===== src/rtl/ssp_tx_fifo_if.sv =====
// Processor write port and serializer pop port of the SSP transmit FIFO.
// master = processor/serializer side, slave = the FIFO itself.
interface ssp_tx_fifo_if #(
  parameter int WIDTH = 8,
  parameter int AW    = 2
);
  logic             PSEL;
  logic             PWRITE;
  logic [WIDTH-1:0] PWDATA;
  logic             TxNextWord;
  logic [WIDTH-1:0] TxData;
  logic             TxValidWord;
  logic             TxIsEmpty;
  logic             SSPTXINTR;
  logic [AW:0]      TxCount;

  modport master (
    output PSEL, PWRITE, PWDATA, TxNextWord,
    input  TxData, TxValidWord, TxIsEmpty, SSPTXINTR, TxCount
  );

  modport slave (
    input  PSEL, PWRITE, PWDATA, TxNextWord,
    output TxData, TxValidWord, TxIsEmpty, SSPTXINTR, TxCount
  );
endinterface


===== src/rtl/ssp_tx_fifo.sv =====
// SSP transmit FIFO: first-word-fall-through, one push and one pop per cycle, 1-cycle write-to-read.
// Pushes while full are dropped unless a pop frees the slot that cycle; pops while empty are ignored.
module ssp_tx_fifo #(
  parameter int WIDTH = 8,
  parameter int DEPTH = 4,
  parameter int AW    = 2
) (
  input logic          PCLK,
  input logic          CLEAR,
  ssp_tx_fifo_if.slave bus
);
  localparam logic [AW:0] CNT_FULL = (AW+1)'(DEPTH);

  logic [WIDTH-1:0] mem_q [DEPTH];
  logic [AW-1:0]    wp_q, wp_d;
  logic [AW-1:0]    rp_q, rp_d;
  logic [AW:0]      cnt_q, cnt_d;
  logic             do_wr;
  logic             do_rd;

  // A pop in the same cycle frees the slot, so a full FIFO can still accept the write.
  always_comb begin
    do_rd = bus.TxNextWord && (cnt_q != '0);
    do_wr = bus.PSEL && bus.PWRITE && ((cnt_q != CNT_FULL) || do_rd);
    wp_d  = do_wr ? wp_q + 1'b1 : wp_q;
    rp_d  = do_rd ? rp_q + 1'b1 : rp_q;
    cnt_d = cnt_q;
    if (do_wr && !do_rd) begin
      cnt_d = cnt_q + 1'b1;
    end else if (do_rd && !do_wr) begin
      cnt_d = cnt_q - 1'b1;
    end
  end

  always_ff @(posedge PCLK) begin
    if (CLEAR) begin
      for (int i = 0; i < DEPTH; i++) begin
        mem_q[i] <= '0;
      end
      wp_q  <= '0;
      rp_q  <= '0;
      cnt_q <= '0;
    end else begin
      if (do_wr) begin
        mem_q[wp_q] <= bus.PWDATA;
      end
      wp_q  <= wp_d;
      rp_q  <= rp_d;
      cnt_q <= cnt_d;
    end
  end

  assign bus.TxData      = mem_q[rp_q];
  assign bus.TxValidWord = (cnt_q != '0);
  assign bus.TxIsEmpty   = (cnt_q == '0);
  assign bus.SSPTXINTR   = (cnt_q == CNT_FULL);
  assign bus.TxCount     = cnt_q;
endmodule


===== src/flat_wrapper.sv =====
// flat-port wrapper written by rule: the top's interface ports become plain ports
module ssp_tx_fifo_flat 
#(
  parameter int WIDTH = 8,
  parameter int DEPTH = 4,
  parameter int AW    = 2
)
  (PCLK, CLEAR, bus_PSEL, bus_PWRITE, bus_PWDATA, bus_TxNextWord, bus_TxData, bus_TxValidWord, bus_TxIsEmpty, bus_SSPTXINTR, bus_TxCount);
  ssp_tx_fifo_if #(.WIDTH(WIDTH), .AW(AW)) bus_i ();
  input logic PCLK;
  input logic CLEAR;
  input wire logic [$bits(bus_i.PSEL)-1:0] bus_PSEL;
  input wire logic [$bits(bus_i.PWRITE)-1:0] bus_PWRITE;
  input wire logic [$bits(bus_i.PWDATA)-1:0] bus_PWDATA;
  input wire logic [$bits(bus_i.TxNextWord)-1:0] bus_TxNextWord;
  output wire logic [$bits(bus_i.TxData)-1:0] bus_TxData;
  output wire logic [$bits(bus_i.TxValidWord)-1:0] bus_TxValidWord;
  output wire logic [$bits(bus_i.TxIsEmpty)-1:0] bus_TxIsEmpty;
  output wire logic [$bits(bus_i.SSPTXINTR)-1:0] bus_SSPTXINTR;
  output wire logic [$bits(bus_i.TxCount)-1:0] bus_TxCount;
  assign bus_i.PSEL = bus_PSEL;
  assign bus_i.PWRITE = bus_PWRITE;
  assign bus_i.PWDATA = bus_PWDATA;
  assign bus_i.TxNextWord = bus_TxNextWord;
  assign bus_TxData = bus_i.TxData;
  assign bus_TxValidWord = bus_i.TxValidWord;
  assign bus_TxIsEmpty = bus_i.TxIsEmpty;
  assign bus_SSPTXINTR = bus_i.SSPTXINTR;
  assign bus_TxCount = bus_i.TxCount;
  ssp_tx_fifo #(.WIDTH(WIDTH), .DEPTH(DEPTH), .AW(AW)) u_core (.PCLK(PCLK), .CLEAR(CLEAR), .bus(bus_i));
endmodule

===== config.mk =====
export PLATFORM = ihp-sg13g2
export DESIGN_NAME = ssp_tx_fifo_flat
export DESIGN_NICKNAME = d
export VERILOG_FILES = /design/src/rtl/ssp_tx_fifo_if.sv /design/src/rtl/ssp_tx_fifo.sv /design/src/flat_wrapper.sv
export SDC_FILE = /design/constraint.sdc
export NUM_CORES = 1
export LEC_CHECK = 0
export ABC_AREA = 1
export BUFFER_PORTS_ARGS = -buffer_cell sg13g2_buf_4
export CAP_MARGIN = 20
export CORE_MARGIN = 20
export CORE_UTILIZATION = 45
export CTS_BUF_LIST = sg13g2_buf_8
export DETAILED_ROUTE_END_ITERATION = 16
export MAX_ROUTING_LAYER = Metal4
export PLACE_DENSITY = 0.76
export SETUP_SLACK_MARGIN = 0.2
export SYNTH_ARGS = -nofsm -noshare
export SYNTH_HDL_FRONTEND = slang
export SYNTH_SLANG_ARGS = --single-unit

===== constraint.sdc =====
create_clock -name PCLK -period 1.18 [get_ports PCLK]
set_clock_uncertainty 0.05 [all_clocks]
set_input_delay 0.118 -clock PCLK [delete_from_list [all_inputs] [get_ports PCLK]]
set_output_delay 0.118 -clock PCLK [all_outputs]
set_load 0.03 [all_outputs]

# Word level (Yosys, flattened, before mapping)
# Memory sizes are Yosys's and may differ from the RTL's. A register that Yosys moved wholly into a read port is not among the register bits.
# Index checks and enable logic that the tools add are counted.
[totals]
mem_count = 1
ramBits = 32
reg_bits = 7
input_bits = 13
[mem_list]
columns = ["name", "words", "word_bits", "rd", "rd_ports_with_merged_regs", "wr", "line", "rtl"]
rows = [
  ["u_core.mem_q", 4, 8, 1, 1, 4, "ssp_tx_fifo.sv:14", "logic [WIDTH-1:0] mem_q [DEPTH];"],
]
[classes]
eq_ne = 2
n_reduce_logical = 12
add_sub_neg = 4
muxes = 12
[op_table]
columns = ["op", "n"]
rows = [
  ["$mux W8", 1],
  ["$reduce_or A8 Y1", 1],
  ["$mux W1", 6],
  ["$mux W2", 3],
  ["$mux W3", 2],
  ["$logic_and A1 B1 Y1", 5],
  ["$add A2 B1 Y2 const B", 2],
  ["$add A3 B1 Y3 const B", 1],
  ["$eq A3 B3 Y1 const B", 1],
  ["$logic_not A3 Y1", 1],
  ["$ne A3 B3 Y1 const B", 1],
  ["$reduce_bool A3 Y1", 1],
  ["$sub A3 B1 Y3 const B", 1],
  ["$logic_not A1 Y1", 2],
  ["$reduce_bool A2 Y1", 1],
  ["$logic_or A1 B1 Y1", 1],
]

# Logic depth before layout (Yosys ltp)
# Gate-level depths: netlist of the first run.
[depth]
ltp_word = 9
mapped_depth = 9

# Worst setup path before layout of the first run
# OpenSTA, ideal clock, no wires.
[synth_path]
path_type = "register -> register"
startpoint = "register u_core.cnt_q[0], in the netlist u_core.bus.TxCount[0]"
endpoint = "register u_core.cnt_q[0], in the netlist u_core.bus.TxCount[0]"
required_ns = 1.008
t_arrival_ns = 0.997
setup_ns = 0.122
path_buffers = 0
setup_slack_ns = 0.011
path_stages_with_launch = 9
synth_period_minus_slack_ns = 1.169
path_cell_list = "dfrbpq_1 -> nor2_2 -> nand2_1 -> nand2_1 -> inv_1 -> nor2_1 -> nor2_1 -> xor2_1 -> nor2_1"
[synth_between]
elab_chain_len = 7
word_cells_on_any_way = 14
classes_between = "add/sub (2); eq/ne (1); mux (2); reduce/logical (9)"
[synth_rtl]
columns = ["item", "line", "rtl"]
rows = [
  ["start: declaration", "ssp_tx_fifo.sv:17", "logic [AW:0] cnt_q, cnt_d;"],
  ["start signal: assignment", "ssp_tx_fifo.sv:49", "cnt_q <= cnt_d;"],
  ["$reduce_bool A3 Y1 (*)", "--", ""],
  ["via bus_TxValidWord", "flat_wrapper.sv:17", "output wire logic [$bits(bus_i.TxValidWord)-1:0] bus_TxValidWord;"],
  ["$logic_and A1 B1 Y1 (*)", "ssp_tx_fifo.sv:23", "do_rd = bus.TxNextWord && (cnt_q != '0);"],
  ["$logic_or A1 B1 Y1", "ssp_tx_fifo.sv:24", "do_wr = bus.PSEL && bus.PWRITE && ((cnt_q != CNT_FULL) || do_rd);"],
  ["$logic_and A1 B1 Y1", "ssp_tx_fifo.sv:24", ""],
  ["$logic_not A1 Y1", "ssp_tx_fifo.sv:30", "end else if (do_rd && !do_wr) begin"],
  ["$logic_and A1 B1 Y1", "ssp_tx_fifo.sv:30", ""],
  ["$reduce_bool A2 Y1 (no line)", "--", ""],
]
# The timed path passes the listed nets; every way through them passes the cells marked *. The select of a mux whose other input is x is not followed.
# A chain may end at the register's enable or synchronous reset.

# Final worst setup path of the first run
[layout_path]
startpoint = "register u_core.cnt_q[1], in the netlist u_core.bus.TxCount[1]"
endpoint = "register u_core.cnt_q[2], in the netlist u_core.bus.TxCount[2]"
[layout_between]
elab_chain_len = 7
word_cells_on_any_way = 14
classes_between = "add/sub (2); eq/ne (1); mux (2); reduce/logical (9)"
[layout_rtl]
columns = ["item"]
rows = [
  ["parallel branches: the longest is 7 deep, another holds $sub A3 B1 Y3"],
]
# Parallel ways; which one is timed is not known. The select of a mux whose other input is x is not followed.

==> results.yml, run 1 <==
route:
  metal2_length_microns: 4460
  routed.top_layer: "Metal4"
  wire_per_inst_microns: 21.2
  drt_pre_antenna_iters: 4
  metal4_length_microns: 254
  routed_via_density: 5.29
  vias: 1962
  wl_metal3_microns: 3160
  wl_microns: 7880
  drt_iter0_drc: 161
  drcViolationCount: 0
  postRouteAntennaNets: 0
finish:
  final_cell_area_sq_um: 5380
  fin_util_pct: 68.2
  nets: 379
  drive_gt1_share_pct: 37.2
  fill_cells: 370
  num_antenna_cells: 0
  syn_to_final_growth_pct: 44.2
timing:
  finalSetupTns_ps: 0
  tightest_slew_ps: 226
  drv_fanout: 0
  fin_crit_ps: 1110
  setup_ws_ps: 70.5
  setup_viol: 0
  rsz0062_at_grt: "true"
  slew_violations: 0
  period_share_pct: 94.0
  slew_headroom_pct: 91.0
  hold_viol: 0
  max_freq_ghz: 0.901
floorplan:
  die_h_microns: 131
  tap-cell-count: 0
  ioPinCount: 27
  die_area_sq_um: 17200
  start_util_pct: 47.3
  dieWidth_microns: 131
  core_area_sq_um: 7890
  rows: 23
logic_synthesis:
  yosys.area.top_type: "dfrbpq_1"
  synth_xor_area_share_pct: 0.389
  yosys.cell_count.top_type: "nand2_1"
  syn_inst: 255
  ys_top_cells_by_area: "dfrbpq_1 (54%), nand2_1 (14%), o21ai_1 (5.8%), inv_1 (4.8%), a21oi_1 (4.6%)"
  synth_common_cells: "nand2_1 (72), dfrbpq_1 (41), inv_1 (33), o21ai_1 (24), a21oi_1 (19)"
  synth_comb_area_leader: "simple AND/OR/NAND/NOR gates"
  yosys_warnings: 1
  synthDistinctLibCells: 23
  ys.flop_type: "dfrbpq_1"
  synth_compound_area_share_pct: 13.2
  netlist.area_leader.share_pct: 53.9
  synthMuxAreaShare_pct: 0
  postSynthAreaPerCell_sq_um: 14.6
  syn_area_sq_um: 3730
  ys_seq_elements: 41
  synth_seq_area_share_pct: 53.9
  synth-simple-area-share_pct: 24.3
placed_design:
  postPlaceCellArea_sq_um: 4490
  gp_congestion: 0.601
  io_buffers: 26
  pre_cts_ws_ps: 30.9
  post-dp-hpwl_microns: 5270
pwr:
  power_per_cell_area_nw_per_um2: 794
  ir_drop_mv: 5.98
  leakagePower_nw: 197
global_route:
  track_usage_pct: 8.86
  antenna_found_initial: 0
  grt_pass1_wl_microns: 12300
  gr-total-overflow: 0
  grt_start_max_net_pins: 9
  grt_pass1_vias: 1945
run:
  maxCapViolCount: 0
min_path:
  min_path_type: "in2reg"
  min_from: "bus_PWDATA[2]"
clock_tree:
  cts_num_sinks: 41
  ctsHoldBuffers: 0
  clockBufferDepth: 2
  cts_root_buffer: "buf_8"
  numCtsBuffers: 9
  cts_max_level: 3
  cts_tree: "done"
  path_clk_slew_ps: 30
  insertion_delay_ps: 170
run_status:
  status: "complete, no violations"
critical_path:
  crit_type: "reg2reg"
  crit_required_ps: 1180
  worstPathArrival_ps: 1110
  cp-start-kind: "flip-flop"
  critPathCaptureType: "flip-flop"
  cp_max_fo: 3
  r2r_start: "u_core.bus.TxCount[1]"
  crit_start: "u_core.bus.TxCount[1]"
power breakdown:
part | internal [W] | switching, W
Combinational | 0.000568 | 0.000649
Sequential | 0.00202 | 0.0000611
Clock | 0.000578 | 0.000386
layout by cell type, fill, tap and decap left out, drive strengths merged:
master   n
a21oi   20
a22oi    8
buf     77
dfrbpq  41
inv     44
nand2   76
nand3   14
nand4    1
nor2    16
nor2b    3
nor3     5
o21ai   24
tiehi   41
xor2     1
kinds of logic after synthesis:
family,count (synthesis)
AOI/OAI and AO/OA,52
xor gates and xnor gates,1
buffers and inverters,45
DFF,41
other,1
and+or+nand+nor,115
critical path, cell delays in order, from the launching register on:
cell      delay (ps)
dfrbpq_2         180
nor2_2            70
buf_1             90
buf_2             90
nand2_2           70
nand2_2           80
nand4_1          150
nand3_1           70
nand2_1           70
nor2b_1           60
what timing repair did:
| action | 4_1_cts | 5_1_grt |
|---|---|---|
| hold endpoints to repair | 0 | 0 |
| setup buffers | 15 | 12 |
| pin swaps | 19 | 16 |
| gates resized for setup | 58 | 35 |
| setup endpoints to repair | 45 | 51 |
path summary, 6_finish.rpt:
kind                                 to  slack [ps]  cells past startpoint
setup / recovery  u_core.bus.TxCount[2]          70                      9
setup reg to reg  u_core.bus.TxCount[2]          70                      9
hold / removal       u_core.mem_q[2][2]          90                      3
hold reg to reg      u_core.mem_q[0][4]         250                      2
state kept, by name (all words and copies together) (netlist names), named ones only:
name	cells
u_core.bus.TxCount	3
u_core.mem_q	32
u_core.rp_q	2
u_core.wp_q	2
metal layers:
layer	up-vias	track usage, %
Metal5	-	-
Metal4	0	0
Metal3	56	9.02
Metal2	872	17.5
Metal1	1034	-
stage by stage:
stage | total power (W) | hold slack, ps | cells
finish | 0.00427 | 92.3 | 371
global route | 0.00445 | 88.3 | 371
CTS | 0.00404 | 87.7 | 359
detailed placement | 0.00287 | 240 | 328
global placement | 0.00285 | 230 | 328
floorplan | 0.00255 | 190 | 295
layout make-up:
type	instances	area (sq um)	share of cell area, %
Tie cell	41	298	5.53
Multi-Input combinational cell	168	1670	31.1
Clock inverter	7	38.1	0.709
Sequential cell	41	2020	37.5
Clock buffer	9	212	3.95
Timing Repair Buffer	68	887	16.5
Inverter	37	250	4.66
(Power assumes the default switching activity.)
==> inputs of run 2 (changes only) <==
==> constraint.sdc (replaced) <==
create_clock -name PCLK -period 1.4 [get_ports PCLK]
set_clock_uncertainty 0.05 [all_clocks]
set_input_delay 0.14 -clock PCLK [delete_from_list [all_inputs] [get_ports PCLK]]
set_output_delay 0.14 -clock PCLK [all_outputs]
set_load 0.03 [all_outputs]
==> run 2 against run 1 <==
Maximum frequency fell by 4.0%. First-iteration DRC count down 62%. Sequential cell count stayed put. Hold slack better by 27 ps. Die area unchanged. Non-clock buffer count decreased by 23. Utilization decreased by 8.1 points. Wire length is 16% lower. Sequential share of layout area up 5.0 points. Critical path depth unchanged. Largest power group unchanged.
==> results.yml, run 2 (synthesized netlist as in run 1, its figures left out) <==
finish:
  mostFrequentLayoutCells: "nand2_1 (72), tiehi (41), inv_1 (39)"
  nets: 356
  drive_gt1_share_pct: 16.7
  regMostFlops: "u_core.mem_q"
  syn_to_final_growth_pct: 27.0
  largest_reg_flops: 32
  fin_util_pct: 60.0
  final_cell_area_sq_um: 4730
  num_antenna_cells: 0
  final_cell_count_no_fill: 348
  final_common_cell: "nand2_1"
min_path:
  hold_depth: 3
  min_path_type: "in2reg"
pwr:
  power_per_cell_area_nw_per_um2: 678
  leakagePower_nw: 218
  ir_drop_mv: 8.32
critical_path:
  crit_type: "reg2reg"
  cp_max_fo: 4
  cp_top_family: "simple AND/OR/NAND/NOR gates"
  cp-start-kind: "flip-flop"
  r2r_cells: 9
  critPathCaptureType: "flip-flop"
  crit_required_ps: 1390
  critPathBufInv: 2
  worst_path_max_delay_cell: "dfrbpq_2"
  cpPeakStageDelay_ps: 190
  worstPathArrival_ps: 1150
  cp_num_cells: 9
  cp_cell_sequence: "nor2_2, nand3_1, nand2_2, buf_1, buf_1, nor2_1, nor2_1, nand2_1, a21oi_1"
timing:
  max_freq_ghz: 0.866
  finalSetupTns_ps: 0
  drv_fanout: 0
  slew_violations: 0
  fin_crit_ps: 1160
  tightest_slew_ps: 223
  slew_headroom_pct: 91.1
  setup_viol: 0
  rsz0062_at_grt: "true"
  hold_viol: 0
  period_share_pct: 82.5
  setup_ws_ps: 245
floorplan:
  tap-cell-count: 0
  die_h_microns: 131
  rows: 23
  core_area_sq_um: 7890
  ioPinCount: 27
  start_util_pct: 47.3
  die_area_sq_um: 17200
  dieWidth_microns: 131
route:
  wl_microns: 6620
  routed_via_density: 4.99
  drt_pre_antenna_iters: 4
  wire_per_inst_microns: 19.0
  vias: 1737
  drcViolationCount: 0
  drt_iter0_drc: 61
  postRouteAntennaNets: 0
global_route:
  antenna_found_initial: 0
  grt_start_max_net_pins: 9
  grt_pass1_wl_microns: 10400
  track_usage_pct: 7.54
  gr-total-overflow: 0
  grt_pass1_vias: 1766
placed_design:
  io_buffers: 26
  postPlaceCellArea_sq_um: 4400
  dp.cells: 325
  gp_congestion: 0.585
  pre_cts_ws_ps: 71.5
  post-dp-hpwl_microns: 5210
clock_tree:
  insertion_delay_ps: 170
  cts_num_sinks: 41
  clockBufferDepth: 2
  cts_max_level: 3
  numCtsBuffers: 9
  cts_root_buffer: "buf_8"
  path_clk_slew_ps: 30
  cts_tree: "done"
run_status:
  status: "complete, no violations"
run:
  maxCapViolCount: 0
[run 2: cell types whose count changed in the layout (fill, tap and decap cells not counted), sizes merged]
cell / delta
buf: -23
[run 2: metrics by stage]
step	hold WS, ps	power (W)
CTS	110	0.00319
floorplan	212	0.00213
finish	119	0.00321
detailed placement	236	0.00237
global route	120	0.00334
global placement	232	0.00236
[run 2: timing repair]
action	in CTS	in global routing
gates resized for setup	2	8
setup buffers	1	6
endpoints found under the setup margin	12	30
pin swaps	1	4
hold buffers	0	0
[run 2: cell type report]
cell class | count | area [sq um]
Sequential cell | 41 | 2010
Tie cell | 41 | 298
Timing Repair Buffer | 45 | 537
Inverter | 37 | 218
Multi-Input combinational cell | 168 | 1420
Clock buffer | 9 | 212
Fill cell | 443 | 3150
Clock inverter | 7 | 38.1
[run 2: worst reg2reg max path: cells and delay by family, from the launching register on]
kind | cells | stage delay, ps
simple gates | 6 | 520
buf+inv | 2 | 170
flops | 1 | 190
compound gates | 1 | 90
[run 2: per-layer routing]
metal	global-route usage (%)	vias up	wire length [microns]
Metal5	-	-	0
Metal4	0	0	96
Metal3	8.64	26	2820
Metal2	13.6	725	3700
Metal1	-	986	-
[run 2: path summary, 6_finish.rpt]
check	from	end	slack, ps
max	u_core.bus.TxCount[1]	u_core.bus.TxCount[1]	240
max reg2reg	u_core.bus.TxCount[1]	u_core.bus.TxCount[1]	240
min reg2reg	u_core.mem_q[0][2]	u_core.mem_q[0][2]	240
min	bus_PWDATA[1]	u_core.mem_q[2][1]	120
[run 2: report_power, final]
| group | total [W] | internal [W] | switching [W] |
|---|---|---|---|
| Clock | 0.000802 | 0.000487 | 0.000315 |
| Sequential | 0.00175 | 0.00170 | 0.0000451 |
| Combinational | 0.000658 | 0.000259 | 0.000399 |
| Total | 0.00321 | 0.00245 | 0.000759 |
==> inputs of run 3 (changes only) <==
==> constraint.sdc (replaced) <==
create_clock -name PCLK -period 1.2 [get_ports PCLK]
set_clock_uncertainty 0.05 [all_clocks]
set_input_delay 0.12 -clock PCLK [delete_from_list [all_inputs] [get_ports PCLK]]
set_output_delay 0.12 -clock PCLK [all_outputs]
set_load 0.03 [all_outputs]
==> run 3 against run 2 <==
Combinational power is 60% higher. Non-clock buffer count is 11 higher. Total power is 26% higher. Sequential cell count stayed put. Hold slack worse by 13 ps. Clock power is 16% higher. Clock-buffer cell count stayed put. Die area stayed put. Critical endpoint is now u_core.mem_q[3][1]. Largest cell class unchanged.
==> results.yml, run 3 (synthesized netlist as in run 1, its figures left out) <==
critical_path:
  worstPathArrival_ps: 1050
  cp-start-kind: "flip-flop"
  crit_required_ps: 1190
  r2r_cells: 9
  r2r_start: "u_core.bus.TxCount[0]"
  worst_path_max_delay_cell: "dfrbpq_2"
  cpPeakStageDelay_ps: 190
  r2r_end: "u_core.mem_q[3][1]"
  cp_max_fo: 6
  cp_cell_sequence: "nor2_2, nand3_1, nand2_2, nor2_2, buf_2, inv_4, nor2_2, nand2_1, o21ai_1"
  crit_path_frequent_cell: "nor2_2"
  crit_type: "reg2reg"
  rrSetupSlack_ps: 140
  critPathCaptureType: "flip-flop"
timing:
  slew_violations: 0
  slew_headroom_pct: 92.1
  tightest_slew_ps: 199
  hold_viol: 0
  setup_viol: 0
  finalSetupTns_ps: 0
  period_share_pct: 88.7
  setup_ws_ps: 135
  max_freq_ghz: 0.939
  fin_crit_ps: 1060
  rsz0062_at_grt: "true"
  worst_hold_slack_ps: 107
  drv_fanout: 0
finish:
  largest_reg_flops: 32
  final_common_cell: "nand2_1"
  drive_gt1_share_pct: 33.4
  num_antenna_cells: 0
  syn_to_final_growth_pct: 39.8
  nets: 367
  multiInputGateArea_sq_um: 1610
  final_cell_area_sq_um: 5210
  regMostFlops: "u_core.mem_q"
  fill_cells: 382
  mostFrequentLayoutCells: "nand2_1 (48), tiehi (41), dfrbpq_1 (37)"
  seqCellArea_sq_um: 2020
min_path:
  hold_depth: 3
  worstHoldEndpoint: "u_core.mem_q[0][5]"
  min_path_type: "in2reg"
  min_from: "bus_PWDATA[5]"
pwr:
  power_switching_share_pct: 24.7
  leakagePower_nw: 205
  power.internal_w: 0.00304
  clkPwrFrac_pct: 23.1
  power_per_cell_area_nw_per_um2: 774
  ir_drop_mv: 10.6
  pwr-share-comb_pct: 25.9
  seq_power_share_pct: 50.9
  p_switching_w: 0.000997
clock_tree:
  insertion_delay_ps: 170
  ctsHoldBuffers: 0
  cts_max_level: 3
  cts_num_sinks: 41
  cts_tree: "done"
  cts_root_buffer: "buf_8"
  path_clk_slew_ps: 30
  numCtsBuffers: 9
  clockBufferDepth: 2
placed_design:
  postPlaceCellArea_sq_um: 4470
  post-dp-hpwl_microns: 5230
  gp_congestion: 0.598
  io_buffers: 26
  pre_cts_ws_ps: 92.5
route:
  postRouteAntennaNets: 0
  routed.top_layer: "Metal4"
  drt_iter0_drc: 94
  routed_via_density: 5.27
  metal2_length_microns: 4110
  wl_metal3_microns: 2940
  vias: 1891
  drcViolationCount: 0
  metal4_length_microns: 259
  drt_pre_antenna_iters: 4
  wl_microns: 7310
  wire_per_inst_microns: 20.4
floorplan:
  rows: 23
  core_area_sq_um: 7890
  dieWidth_microns: 131
  ioPinCount: 27
  start_util_pct: 47.3
  die_h_microns: 131
  die_area_sq_um: 17200
  tap-cell-count: 0
global_route:
  track_usage_pct: 7.93
  grt_pass1_wl_microns: 11100
  antenna_found_initial: 0
  grt_pass1_vias: 1905
  grt_start_max_net_pins: 9
  gr-total-overflow: 0
run_status:
  status: "complete, no violations"
run:
  maxCapViolCount: 0
[run 3: cell count changes in the layout (fill, tap and decap cells not counted), sizes merged]
| cell | change |
|---|---|
| buf | +11 |
[run 3: final cells by class]
cell class                 instances  area share, %
clock buffer                       9           4.07
sequential                        41           38.7
timing repair buffer              56           15.4
clock inverter                     7          0.731
multi-input combinational        168           30.9
inverter                          37           4.46
tie                               41           5.71
[run 3: worst max-delay path, delay by kind of cell, from the launching register on]
kind	cells	cell delay [ps]
buffers and inverters	2	160
and+or+nand+nor	6	510
AOI/OAI and AO/OA	1	50
DFF	1	190
[run 3: how the worst max path moves through the flow]
stage | startpoint | to | slack [ps] | cells after the start
global placement | bus_PWRITE | u_core.mem_q[3][4] | 120 | 10
floorplan | u_core.bus.TxCount[0] | u_core.mem_q[1][0] | 130 | 9
CTS | u_core.bus.TxCount[0] | u_core.mem_q[1][2] | 160 | 9
global route | u_core.bus.TxCount[0] | u_core.bus.TxCount[0] | 60 | 9
detailed placement | u_core.bus.TxCount[0] | u_core.mem_q[1][2] | 90 | 9
finish | u_core.bus.TxCount[0] | u_core.mem_q[3][1] | 140 | 9
[run 3: power by group through the flow]
| stage | Sequential, W | Clock (W) | Combinational (W) |
|---|---|---|---|
| floorplan | 0.00208 | 0 | 0.000427 |
| global placement | 0.00206 | 0 | 0.000737 |
| detailed placement | 0.00206 | 0 | 0.000748 |
| CTS | 0.00204 | 0.000951 | 0.000867 |
| global route | 0.00206 | 0.000995 | 0.00112 |
| finish | 0.00205 | 0.000933 | 0.00105 |
[run 3: repair_timing]
item / 4_1_cts / 5_1_grt
pin swaps: 4 / 16
gates resized for setup: 26 / 50
endpoints found under the setup margin: 44 / 47
hold endpoints to repair: 0 / 0
setup buffers: 9 / 5
[run 3: stage by stage]
stage                     util (%)  total power, W  std cells
after floorplan                  -         0.00250        295
after global placement        56.7         0.00280        329
after detailed placement      56.7         0.00281        329
after CTS                     62.1         0.00386        354
after global routing          66.1         0.00418        359
final                         66.1         0.00403        359
[run 3: per-layer routing]
| layer | global-route usage, % | vias up |
|---|---|---|
| Metal1 | - | 1016 |
| Metal2 | 15.2 | 826 |
| Metal3 | 8.39 | 49 |
| Metal4 | 0 | 0 |
| Metal5 | - | - |
